[src/rtl/sub_div32_if.sv]
// Start/busy/done handshake and operand/result bundle for the sequential divider.
interface sub_div32_if #(
    parameter int unsigned WIDTH = 32
);
    logic             start;
    logic [WIDTH-1:0] dividend;
    logic [WIDTH-1:0] divisor;
    logic             busy;
    logic             done;
    logic [WIDTH-1:0] quotient;
    logic [WIDTH-1:0] remainder;
    logic             div_zero;

    // Datapath controller side: issues requests, receives results.
    modport master (
        output start, dividend, divisor,
        input  busy, done, quotient, remainder, div_zero
    );

    // Divider side.
    modport slave (
        input  start, dividend, divisor,
        output busy, done, quotient, remainder, div_zero
    );
endinterface

[src/rtl/sub_div32.sv]
// Sequential unsigned restoring divider: one quotient bit per clock, using the
// subtract path (a + ~b + 1) with the carry out taken as "no borrow".
module sub_div32 #(
    parameter int unsigned WIDTH = 32
) (
    input  logic       clk,
    input  logic       rst,
    sub_div32_if.slave bus
);
    localparam int unsigned CW = (WIDTH > 1) ? $clog2(WIDTH) : 1;

    typedef enum logic [1:0] {
        IDLE = 2'd0,
        RUN  = 2'd1,
        DONE = 2'd2
    } state_t;

    state_t           state;
    logic [CW-1:0]    count;
    logic [WIDTH-1:0] d_reg;
    logic [WIDTH-1:0] q_work;
    logic [WIDTH-1:0] r_work;

    logic             busy_reg;
    logic             done_reg;
    logic [WIDTH-1:0] quotient_reg;
    logic [WIDTH-1:0] remainder_reg;
    logic             div_zero_reg;

    logic [WIDTH-1:0] shifted;
    logic [WIDTH:0]   diff;
    logic             borrow;
    logic [WIDTH-1:0] r_next;
    logic [WIDTH-1:0] q_next;

    // One restoring step. The partial remainder before the last step is below
    // 2^(WIDTH-1), so dropping r_work's MSB in the shift never loses a bit.
    always_comb begin
        shifted = {r_work[WIDTH-2:0], q_work[WIDTH-1]};
        diff    = {1'b0, shifted} + {1'b0, ~d_reg} + (WIDTH+1)'(1);
        borrow  = ~diff[WIDTH];
        r_next  = borrow ? shifted : diff[WIDTH-1:0];
        q_next  = {q_work[WIDTH-2:0], ~borrow};
    end

    // Control FSM and datapath registers; results change only on entry to DONE.
    always_ff @(posedge clk or posedge rst) begin
        if (rst) begin
            state         <= IDLE;
            count         <= '0;
            d_reg         <= '0;
            q_work        <= '0;
            r_work        <= '0;
            busy_reg      <= 1'b0;
            done_reg      <= 1'b0;
            quotient_reg  <= '0;
            remainder_reg <= '0;
            div_zero_reg  <= 1'b0;
        end else begin
            done_reg <= 1'b0;
            case (state)
                IDLE: begin
                    if (bus.start) begin
                        if (bus.divisor != '0) begin
                            d_reg    <= bus.divisor;
                            q_work   <= bus.dividend;
                            r_work   <= '0;
                            count    <= '0;
                            busy_reg <= 1'b1;
                            state    <= RUN;
                        end else begin
                            quotient_reg  <= '1;
                            remainder_reg <= bus.dividend;
                            div_zero_reg  <= 1'b1;
                            done_reg      <= 1'b1;
                            state         <= DONE;
                        end
                    end
                end
                RUN: begin
                    r_work <= r_next;
                    q_work <= q_next;
                    count  <= count + CW'(1);
                    if (count == CW'(WIDTH - 1)) begin
                        quotient_reg  <= q_next;
                        remainder_reg <= r_next;
                        div_zero_reg  <= 1'b0;
                        done_reg      <= 1'b1;
                        busy_reg      <= 1'b0;
                        state         <= DONE;
                    end
                end
                DONE: begin
                    state <= IDLE;
                end
                default: begin
                    state    <= IDLE;
                    busy_reg <= 1'b0;
                end
            endcase
        end
    end

    assign bus.busy      = busy_reg;
    assign bus.done      = done_reg;
    assign bus.quotient  = quotient_reg;
    assign bus.remainder = remainder_reg;
    assign bus.div_zero  = div_zero_reg;
endmodule

[src/flat_wrapper.sv]
// flat-port wrapper written by rule: the top's interface ports become plain ports
module sub_div32_flat 
#(
    parameter int unsigned WIDTH = 32
)
  (clk, rst, bus_start, bus_dividend, bus_divisor, bus_busy, bus_done, bus_quotient, bus_remainder, bus_div_zero);
  sub_div32_if #(.WIDTH(WIDTH)) bus_i ();
  input  logic clk;
  input  logic rst;
  input wire logic [$bits(bus_i.start)-1:0] bus_start;
  input wire logic [$bits(bus_i.dividend)-1:0] bus_dividend;
  input wire logic [$bits(bus_i.divisor)-1:0] bus_divisor;
  output wire logic [$bits(bus_i.busy)-1:0] bus_busy;
  output wire logic [$bits(bus_i.done)-1:0] bus_done;
  output wire logic [$bits(bus_i.quotient)-1:0] bus_quotient;
  output wire logic [$bits(bus_i.remainder)-1:0] bus_remainder;
  output wire logic [$bits(bus_i.div_zero)-1:0] bus_div_zero;
  assign bus_i.start = bus_start;
  assign bus_i.dividend = bus_dividend;
  assign bus_i.divisor = bus_divisor;
  assign bus_busy = bus_i.busy;
  assign bus_done = bus_i.done;
  assign bus_quotient = bus_i.quotient;
  assign bus_remainder = bus_i.remainder;
  assign bus_div_zero = bus_i.div_zero;
  sub_div32 #(.WIDTH(WIDTH)) u_core (.clk(clk), .rst(rst), .bus(bus_i));
endmodule
[config.mk]
export PLATFORM = ihp-sg13g2
export DESIGN_NAME = sub_div32_flat
export DESIGN_NICKNAME = d
export VERILOG_FILES = /design/src/rtl/sub_div32_if.sv /design/src/rtl/sub_div32.sv /design/src/flat_wrapper.sv
export SDC_FILE = /design/constraint.sdc
export NUM_CORES = 1
export LEC_CHECK = 0
export BUFFER_PORTS_ARGS = -buffer_cell sg13g2_buf_4
export CELL_PAD_IN_SITES_DETAIL_PLACEMENT = 1
export CELL_PAD_IN_SITES_GLOBAL_PLACEMENT = 1
export CORE_MARGIN = 20
export CORE_UTILIZATION = 46
export CTS_CLUSTER_SIZE = 7
export DETAILED_ROUTE_END_ITERATION = 10
export HOLD_SLACK_MARGIN = 0.05
export MAX_ROUTING_LAYER = Metal4
export PLACE_DENSITY = 0.92
export SETUP_SLACK_MARGIN = 0.15
export SYNTH_ARGS = -nofsm -noshare
export SYNTH_HDL_FRONTEND = slang
export SYNTH_SLANG_ARGS = --single-unit
export TNS_END_PERCENT = 1
[constraint.sdc]
create_clock -name clk -period 4.2 [get_ports clk]
set_input_delay 0.21 -clock clk [delete_from_list [all_inputs] [get_ports clk]]
set_output_delay 0.21 -clock clk [all_outputs]
set_load 0.01 [all_outputs]
# Word level (Yosys, flattened, before mapping)
# Cells that the tools add are included.
# W data, S select, Z words.
[totals]
in_bits = 67
wordCells = 63
regBits = 169
out_inout_bits = 67
[op_classes]
bitwise_logic = 2
mux = 33
add_sub_neg = 3
eq_ne = 7
n_reduce_logical = 8
[ops]
columns = ["operator", "n"]
rows = [
  ["$mux W32", 9],
  ["$pmux W32 S2", 3],
  ["$mux W31", 2],
  ["$pmux W31 S2", 1],
  ["$add A32 B32 Y33", 1],
  ["$add A33 B1 Y33 const B", 1],
  ["$not A32 Y32", 1],
  ["$reduce_bool A32 Y1", 1],
  ["$mux W5", 2],
  ["$pmux W5 S2", 1],
  ["$mux W1", 8],
  ["$reduce_and A4 Y1", 2],
  ["$mux W2", 3],
  ["$reduce_and A3 Y1", 2],
  ["$add A5 B1 Y5 const B", 1],
  ["$eq A5 B5 Y1 const B", 1],
  ["$ne A2 B1 Y1 const B", 2],
  ["$ne A2 B2 Y1 const B", 2],
  ["$pmux W1 S2", 2],
  ["$pmux W2 S2", 1],
  ["$pmux W1 S3", 1],
  ["$eq A2 B1 Y1 const B", 1],
  ["$eq A2 B2 Y1 const B", 1],
  ["$logic_not A2 Y1", 1],
  ["3 further kinds", 3],
]

# Longest topological paths before layout
# Gate-level depths: netlist (run 1).
[depth]
depth_word = 6
ltp_mapped = 19
mapped_depth_nobuf = 12

# Least setup slack after synthesis (run 1)
# OpenSTA, ideal clock, no wires.
[synth_timing]
path_type = "reg2reg"
start = "reg u_core.d_reg[0]"
end = "reg u_core.remainder_reg[4] (netlist: u_core.bus.remainder[4])"
path_slack_ps = 1952
path_stages_with_launch = 19
path_buffers = 6
synth_period_minus_slack_ps = 2248
arrival_ps = 2121
required_ps = 4073
setup_ps = 127
path_cell_list = "dfrbpq_1 nor2b_2 a221oi_1 o21ai_1 a21oi_2 a221oi_1 buf_4 and4_1 buf_4 or3_1 buf_4 a21o_1 a221oi_1 buf_4 buf_16 buf_16 o21ai_1 mux2_1 a22oi_1"
[synth_between]
elab_chain_cells = 6
[synth_rtl]
columns = ["element", "line_no", "source"]
rows = [
  ["start: declaration", "sub_div32.sv:20", "logic [WIDTH-1:0] d_reg;"],
  ["start signal: assignment", "sub_div32.sv:65", "d_reg <= bus.divisor;"],
  ["$not A32 Y32", "sub_div32.sv:40", "diff = {1'b0, shifted} + {1'b0, ~d_reg} + (WIDTH+1)'(1);"],
  ["$add A32 B32 Y33", "sub_div32.sv:40", ""],
  ["$add A33 B1 Y33", "sub_div32.sv:40", ""],
  ["$mux W32", "sub_div32.sv:42", "r_next = borrow ? shifted : diff[WIDTH-1:0];"],
  ["$mux W32", "sub_div32.sv:84", "if (count == CW'(WIDTH - 1)) begin"],
  ["$pmux W32 S2", "sub_div32.sv:61", "case (state)"],
  ["end signal: assignment", "sub_div32.sv:73", "remainder_reg <= bus.dividend;"],
  ["end signal: assignment", "sub_div32.sv:86", "remainder_reg <= r_next;"],
  ["end: declaration", "sub_div32.sv:27", "logic [WIDTH-1:0] remainder_reg;"],
]
# Every way passes these cells. The select of a mux whose other input is x is not followed.
# A chain may end at the register's enable or synchronous reset.

# Worst setup path in the final report (run 1)
[layout_timing]
start = "reg u_core.d_reg[0]"
end = "reg u_core.remainder_reg[11] (netlist: u_core.bus.remainder[11])"
# Same word-level chain as after synthesis.

==> results.cfg, run 1 <==
[run_status]
status = finished with violations
violations = max-fanout violations

[floorplan]
die_h_um = 236.1
fp.dieArea_um2 = 55720
coreArea_um2 = 37750
std_cell_rows = 51
initial_core_util_pct = 46.83
die_width_um = 236.1
io-pin-count = 134
taps = 0

[cts]
insertion_delay_ns = 0.38
cts-root-buf = buf_8
h-tree-depth = 5
cts_hold_buffers = 33
clkTransAtPathRegs_ns = 0.03
cts-buffers-inserted = 49
cts_tree = built
postCtsSetupBuffers = 0
clock-sinks = 169
ctsResizeCount = 0
clock_path_buffers = 3

[global_routing]
use_metal2_pct = 28.73
grt_pass1_vias = 9539
grt_pass1_wl_um = 70330
grt_use_total_pct = 15.11
grtUsagemetal3_pct = 16.00
grt_max_degree = 17
overflow = 0
grt_use_metal4_pct = 0.3625
top_usage_layer = Metal2
antenna_found_initial = 0

[sta]
relSlewSlack_pct = 76.85
clock-skew-final_ns = 0.008907
setup_viol = 0
hold_viol = 0
setup_tns_ns = 0
drv_slew = 0
max_freq_mhz = 315.4
layout_min_cycle_time_ns = 3.170
rsz0062_at_grt = false
finalCritPeriodShare_pct = 75.48
fanout_violations = 1
worst_pin_slew_ns = 0.5804

[setup_path]
arrival_ns = 3.41
cp.required_ns = 4.44
crit_fanout = 8
crit_type = flop to flop
worst_setup_path_end_kind = flop
r2r_setup_slack_ns = 1.03
r2r_end = u_core.bus.remainder[11]
rr_worst_depth = 15
start_kind = flop
reg2reg_from = u_core.d_reg[0]

[cells_and_area]
areaGrowthSynthToFinish_pct = 22.32
diodes = 0
layout-drive-gt1-share_pct = 13.21
final_cell_mix = dfrbpq_1 (169), o21ai_1 (147), buf_4 (133), nand2_1 (126), buf_1 (117)
final_common_cell = dfrbpq_1
regArea_um2 = 8279
nFillCells = 2502
multi_input_area_um2 = 7916
post-route-util_pct = 57.29
nNetsFinal = 1460

[route]
dr.pass1.iters = 5
wl_per_cell_um = 32.88
viasPerCell = 6.643
drtAntennaViolNets = 0
wl_um = 46030
vias = 9300
remaining_drc_errors = 0
first_iter_violations = 650

[hold_path]
hold_path_end = u_core.bus.remainder[27]
holdCritStartpoint = bus_dividend[27]
holdCritPathClass = primary input to flop
whs_path_depth = 3

[pwr]
cellPowerDensity_nw_per_um2 = 395.4
total_power_w = 0.008553
p_leak_nw = 1008
peakVddDrop_mv = 7.973

[yosys]
ys_seq_area_share_pct = 46.83
synthCells = 1164
synth.top_cell.area_share_pct = 46.83
synthDistinctLibCells = 33
yosys.area.top_type = dfrbpq_1
syn_nets = 1231
synth_area_um2 = 17680
yosysWarnings = 1
syn_avg_cell_area_um2 = 15.19
yosys_register_bits = 169
synth.area.top_cells = dfrbpq_1 (47%), o21ai_1 (7.5%), nand2_1 (5.2%), a21oi_1 (3.4%), buf_1 (3.4%)

[placement]
place.gp.congestion = 0.6094
io_buffers = 133
hpwl_um = 32760

[run]
cap_violations = 0
[report_power, final]
group	total, W	switching (W)	internal (W)
clock	0.00170	0.000561	0.00114
sequential	0.00371	0.000466	0.00325
combinational	0.00314	0.00182	0.00132
[critical path, cell delays in order, from the launching register on]
cell and delay [ns]:
dfrbpq_1 0.21, nor2b_2 0.15, a221oi_1 0.15, o21ai_1 0.22, a21oi_2 0.12, a221oi_1 0.40
and4_1 0.33, or3_1 0.18, a21o_1 0.13, a221oi_1 0.09, buf_1 0.17, buf_1 0.15
buf_1 0.18, o21ai_1 0.24, nand4_1 0.23, nand3_1 0.10
[cells in the mapped netlist]
cell type	n
a221oi_1	11
buf_16	2
or4_1	19
o21ai_1	147
buf_2	15
xor2_1	27
mux2_1	28
xnor2_1	39
inv_1	100
buf_4	5
nor2_1	47
a22oi_1	47
or3_1	4
and3_1	2
nand2b_1	27
nor4_1	22
nand4_1	21
nand3b_1	8
and2_1	41
nand3_1	37
or2_1	9
buf_8	2
nor2b_1	28
a21oi_1	66
nand2b_2	1
nor3_1	13
a21o_1	14
dfrbpq_1	169
nor2b_2	1
a21oi_2	1
and4_1	3
nand2_1	126
buf_1	82
[through the flow]
step | instances | worst slack (ns) | hold slack, ns | cell area [µm²]
2_1_floorplan | 1164 | 0.9089 | 0.2625 | 17680
3_3_place_gp | 1308 | 1.354 | 0.2740 | 19520
3_5_place_dp | 1308 | 1.231 | 0.2874 | 19520
4_1_cts | 1399 | 1.123 | 0.05683 | 21610
5_1_grt | 1400 | 0.8153 | 0.05582 | 21630
6_report | 1400 | 1.030 | 0.08580 | 21630
[how the worst max path moves through the flow]
| stage | slack [ns] | startpoint | depth (start not counted) | endpoint |
|---|---|---|---|---|
| CTS | 1.12 | u_core.d_reg[1] | 15 | u_core.r_work[11] |
| finish | 1.03 | u_core.d_reg[0] | 15 | u_core.bus.remainder[11] |
| detailed placement | 1.23 | u_core.q_work[31] | 15 | u_core.r_work[9] |
| global placement | 1.35 | u_core.q_work[31] | 15 | u_core.bus.remainder[9] |
| global route | 0.82 | u_core.q_work[31] | 15 | u_core.r_work[11] |
| floorplan | 0.91 | rst | 1 | u_core.bus.busy |
[layout make-up]
cell class                 instances  share of cell area [%]
clock buffer                      49                   6.955
clock inverter                     9                  0.2265
sequential                       169                   38.28
multi-input combinational        789                   36.60
timing repair buffer             284                   15.42
inverter                         100                   2.517
[per-layer routing]
metal / up-vias / wire [µm] / share of wire [%]
Metal2: 4479 / 24920 / 54
Metal3: 289 / 19340 / 42
Metal4: 0 / 1763 / 3.8
Metal1: 4532 / - / -
Metal5: - / 0 / 0
[cell families (layout without fill, tap and decap cells)]
group / count (synthesis) / after routing / share of synthesized area (%)
xor+xnor: 66 / 66 / 5.419
mux: 28 / 28 / 2.874
flops: 169 / 169 / 46.83
simple gates: 409 / 409 / 20.67
buf+inv: 206 / 442 / 8.405
compound gates: 286 / 286 / 15.80
(Power assumes the default switching activity.)
==> run 2: changes to the inputs <==
ABC_AREA = 1   (was unset)
CORE_UTILIZATION = 41   (was 46)
PLACE_DENSITY = 0.88   (was 0.92)
clock period = 2.7 ns   (was 4.2 ns; I/O delays follow)
==> results.cfg, run 2 <==
[run]
cap_violations = 0

[setup_path]
critPathMostFrequentCell = buf_1
crit_fanout = 3
slowest_delay_ns = 0.21
rr_worst_depth = 34
crit_slowest_cell = dfrbpq_2
cp.required_ns = 2.95
crit_type = flop to flop
arrival_ns = 3.30
start_kind = flop
worst_setup_path_end_kind = flop

[route]
drtAntennaViolNets = 0
dr.pass1.iters = 4
wl_per_cell_um = 29.24
first_iter_violations = 325
viasPerCell = 5.893
remaining_drc_errors = 0
wl_um = 40960
vias = 8256

[yosys]
synth_area_um2 = 16000
ys_seq_area_share_pct = 51.76
yosys.area.top_type = dfrbpq_1
syn_nets = 1141
ys.flop_type = dfrbpq_1
syn_avg_cell_area_um2 = 14.89
yosysWarnings = 1
synth.area.top_cells = dfrbpq_1 (52%), nand2_1 (8.6%), inv_1 (5.8%), nor2_1 (5.0%), a21oi_1 (4.5%)
yosys_register_bits = 169
synthDistinctLibCells = 30
synth.top_cell.area_share_pct = 51.76
synthCells = 1074
synthTopCellsByCount = nand2_1 (190), inv_1 (170), dfrbpq_1 (169), nor2_1 (110), a21oi_1 (79)
post-synth-top-count-cell = nand2_1

[sta]
setup_tns_ns = -2.765
relSlewSlack_pct = 78.04
finalCritPeriodShare_pct = 113.1
setup_viol = 52
rsz0062_at_grt = true
clock-skew-final_ns = 0.006522
max_freq_mhz = 327.6
worst_pin_slew_ns = 0.5507
setup_slack_ns = -0.3528
holdWs_ns = 0.06771
layout_min_cycle_time_ns = 3.053
drv_slew = 0
hold_viol = 0
fanout_violations = 1

[global_routing]
overflow = 0
antenna_found_initial = 0
grt_pass1_vias = 8658
grt_pass1_wl_um = 61310
grt_max_degree = 17
grt_use_total_pct = 13.01

[pwr]
cellPowerDensity_nw_per_um2 = 609.6
peakVddDrop_mv = 15.11
p_leak_nw = 1078

[floorplan]
die_h_um = 237.5
std_cell_rows = 51
fp.dieArea_um2 = 56420
taps = 0
io-pin-count = 134
initial_core_util_pct = 42.06
die_width_um = 237.5
coreArea_um2 = 38030

[run_status]
status = finished with violations
violations = max-fanout violations, negative setup slack

[cells_and_area]
final_common_cell = nand2_1
layout-drive-gt1-share_pct = 18.63
regArea_um2 = 8286
fin_area_um2 = 20980
post-route-util_pct = 55.15
fin_cells = 1401
nFillCells = 2570
diodes = 0
final_cell_mix = nand2_1 (182), inv_1 (171), dfrbpq_1 (165), buf_4 (135), buf_1 (115)
nNetsFinal = 1461
multi_input_area_um2 = 6325
areaGrowthSynthToFinish_pct = 31.14

[cts]
clock-sinks = 169
insertion_delay_ns = 0.37
clkTransAtPathRegs_ns = 0.03
cts-buffers-inserted = 49
h-tree-depth = 5
cts_tree = built
clock_path_buffers = 3
cts-root-buf = buf_8

[placement]
dp.cells = 1265
place_area_um2 = 18270
hpwl_um = 31110
io_buffers = 133
place.gp.congestion = 0.6979

[hold_path]
holdCritPathClass = primary input to flop
whs_path_depth = 5
==> run 2: worst max-delay path: cells and delay by family, from the launching register on <==
family	cells	cell delay, ns
DFF	1	0.21
buffers and inverters	15	1.01
xor gates and xnor gates	1	0.10
AOI/OAI and AO/OA	4	0.47
and+or+nand+nor	14	1.13
==> run 2: timing repair <==
| item | CTS | global route |
|---|---|---|
| setup buffers | 2 | 28 |
| gates resized for setup | 18 | 19 |
| hold buffers | 48 | 0 |
| pin swaps | 14 | 16 |
| endpoints found under the setup margin | 65 | 65 |
| hold endpoints to repair | 51 | 0 |
==> run 2: final cells by class <==
type | instances | area share [%]
flip-flops and latches | 169 | 39.50
multi-input cells | 684 | 30.15
repair buffers | 312 | 18.08
clock buffers | 49 | 7.171
inverters | 178 | 4.861
clock inverters | 9 | 0.2335
==> run 2: logic make-up after synthesis <==
logic type / synth area share [%]
buf+inv: 8.996
flops: 51.76
compound gates: 12.77
mux: 2.950
simple gates: 20.70
xor+xnor: 2.813
==> run 2: final timing paths <==
kind | start | end | slack (ns)
max | u_core.r_work[0] | u_core.bus.remainder[18] | -0.35
min | bus_dividend[16] | u_core.bus.remainder[16] | 0.07
max reg2reg | u_core.r_work[0] | u_core.bus.remainder[18] | -0.35
min reg2reg | u_core.bus.quotient[22] | u_core.bus.quotient[22] | 0.29
max in group asynchronous | rst | u_core.q_work[18] | 1.75
min in group asynchronous | rst | u_core.r_work[4] | 0.16
==> run 2: where the power goes <==
group | switching, W | internal (W) | total (W)
sequential | 0.000519 | 0.00506 | 0.00558
combinational | 0.00266 | 0.00193 | 0.00460
clock | 0.000846 | 0.00177 | 0.00261
total | 0.00403 | 0.00876 | 0.0128
==> run 2: per-layer routing <==
| metal | vias up | routed length, µm | track usage (%) |
|---|---|---|---|
| Metal1 | 4214 | - | - |
| Metal2 | 3862 | 23380 | 24.99 |
| Metal3 | 180 | 16260 | 13.72 |
| Metal4 | 0 | 1323 | 0.1400 |
| Metal5 | - | 0 | - |
==> run 2: through the flow <==
| stage | total power (W) | worst slack (ns) |
|---|---|---|
| after detailed placement | 0.009892 | -0.07749 |
| after global routing | 0.01349 | -0.5766 |
| after global placement | 0.009669 | 0.08664 |
| final | 0.01279 | -0.3528 |
| after floorplan | 0.008122 | 0.3358 |
| after CTS | 0.01266 | -0.06581 |
==> run 3: changes to the inputs <==
BUFFER_PORTS_ARGS = -buffer_cell sg13g2_buf_1   (was -buffer_cell sg13g2_buf_4)
CORE_UTILIZATION = 49   (was 41)
PLACE_DENSITY = 0.95   (was 0.88)
SLEW_MARGIN = 20   (was unset)
clock period = 3.8 ns   (was 2.7 ns; I/O delays follow)
==> results.cfg, run 3 (synthesized netlist as in run 2, its figures left out) <==
[cts]
insertion_delay_ns = 0.38
h-tree-depth = 5
clock_path_buffers = 3
cts_tree = built
cts-root-buf = buf_8
clock-sinks = 169
cts-buffers-inserted = 49
clkTransAtPathRegs_ns = 0.03

[cells_and_area]
areaGrowthSynthToFinish_pct = 20.09
layout-drive-gt1-share_pct = 6.577
final_common_cell = buf_1
nNetsFinal = 1398
diodes = 0
final_cell_mix = buf_1 (217), nand2_1 (190), inv_1 (179), dfrbpq_1 (169), nor2_1 (110)

[pwr]
cellPowerDensity_nw_per_um2 = 454.4
peakVddDrop_mv = 4.233
p_leak_nw = 773.1

[floorplan]
coreArea_um2 = 32060
die_width_um = 220.7
io-pin-count = 134
fp.dieArea_um2 = 48700
initial_core_util_pct = 49.89
die_h_um = 220.7
std_cell_rows = 47
taps = 0

[setup_path]
crit_family = simple AND/OR/NAND/NOR gates
cp.required_ns = 4.04
critPathMostFrequentCell = nand2_2
crit_type = flop to flop
start_kind = flop
slowest_delay_ns = 0.25
path_buf_inv = 4
crit_slowest_cell = dfrbpq_1
crit_fanout = 7
arrival_ns = 3.52
worst_setup_path_end_kind = flop

[hold_path]
holdCritPathClass = primary input to flop

[sta]
setup_slack_ns = 0.5260
worst_pin_slew_ns = 0.3695
drv_slew = 0
finalCritPeriodShare_pct = 86.16
relSlewSlack_pct = 85.26
layout_min_cycle_time_ns = 3.274
clock-skew-final_ns = 0.008180
setup_viol = 0
max_freq_mhz = 305.4
setup_tns_ns = 0
hold_viol = 0
fanout_violations = 1
rsz0062_at_grt = false

[route]
drt-metal2-wl_um = 23160
dr.pass1.iters = 5
wl_um = 40320
dr_wl_metal4_um = 1496
wl_per_cell_um = 30.13
vias = 8182
metal3_length_um = 15670
remaining_drc_errors = 0
viasPerCell = 6.115
drtAntennaViolNets = 0
first_iter_violations = 442

[run_status]
violations = max-fanout violations
status = finished with violations

[global_routing]
antenna_found_initial = 0
grt_use_total_pct = 15.33
grt_pass1_vias = 8524
grt_pass1_wl_um = 61700
grt_max_degree = 17
overflow = 0

[placement]
dp_slack_ns = 0.7537
place.gp.congestion = 0.7125
hpwl_um = 30050
io_buffers = 133

[run]
cap_violations = 0
-- run 3: path summary, 6_finish.rpt --
| kind | cells past startpoint | slack (ns) | endpoint | startpoint |
|---|---|---|---|---|
| setup / recovery | 34 | 0.53 | u_core.bus.remainder[26] | u_core.r_work[1] |
| hold / removal | 3 | 0.08 | u_core.q_work[31] | bus_dividend[31] |
| setup reg to reg | 34 | 0.53 | u_core.bus.remainder[26] | u_core.r_work[1] |
| hold reg to reg | 2 | 0.29 | u_core.bus.quotient[21] | u_core.bus.quotient[21] |
| max in group asynchronous | 6 | 2.64 | u_core.bus.quotient[27] | rst |
| min in group asynchronous | 2 | 0.16 | u_core.r_work[6] | rst |
-- run 3: through the flow --
stage	cells	util, %	hold WS, ns	total power [W]	area [µm²]
after global placement	1248	53.43	0.2776	0.006560	17130
after detailed placement	1248	53.43	0.2805	0.006730	17130
after global routing	1338	59.91	0.07634	0.009183	19210
final	1338	59.91	0.08291	0.008729	19210
after floorplan	1074	-	0.2678	0.005787	16000
after CTS	1337	59.86	0.05357	0.008708	19190
-- run 3: area by class of cell --
| cell class | instances | area, µm² |
|---|---|---|
| flip-flops and latches | 169 | 8279 |
| clock inverters | 9 | 48.99 |
| fillers | 2219 | 12860 |
| multi-input cells | 684 | 6278 |
| repair buffers | 249 | 2097 |
| clock buffers | 49 | 1504 |
| inverters | 178 | 1002 |
-- run 3: routing by layer --
metal / track usage [%] / part of all wire [%] / vias to the layer above
Metal1: - / - / 4075
Metal2: 30.35 / 57 / 3874
Metal3: 15.20 / 39 / 233
Metal4: 0.4922 / 3.7 / 0
Metal5: - / 0 / -
-- run 3: what timing repair did --
action | 4_1_cts | 5_1_grt
endpoints found under the setup margin | 0 | 0
gates resized for setup | 0 | 0
setup buffers | 0 | 0
hold buffers | 31 | 1
endpoints found under the hold margin | 31 | 1
-- run 3: worst register-to-register path, delay by kind of cell (launching register included) --
| family | cells | stage delay [ns] |
|---|---|---|
| AOI/OAI and AO/OA | 3 | 0.39 |
| buffers and inverters | 4 | 0.50 |
| DFF | 1 | 0.25 |
| and+or+nand+nor | 27 | 2.00 |
-- run 3: report_power, final --
part / internal (W) / switching (W) / total, W
sequential: 0.00359 / 0.000358 / 0.00395
combinational: 0.00104 / 0.00187 / 0.00290
clock: 0.00126 / 0.000621 / 0.00188
total: 0.00588 / 0.00285 / 0.00873
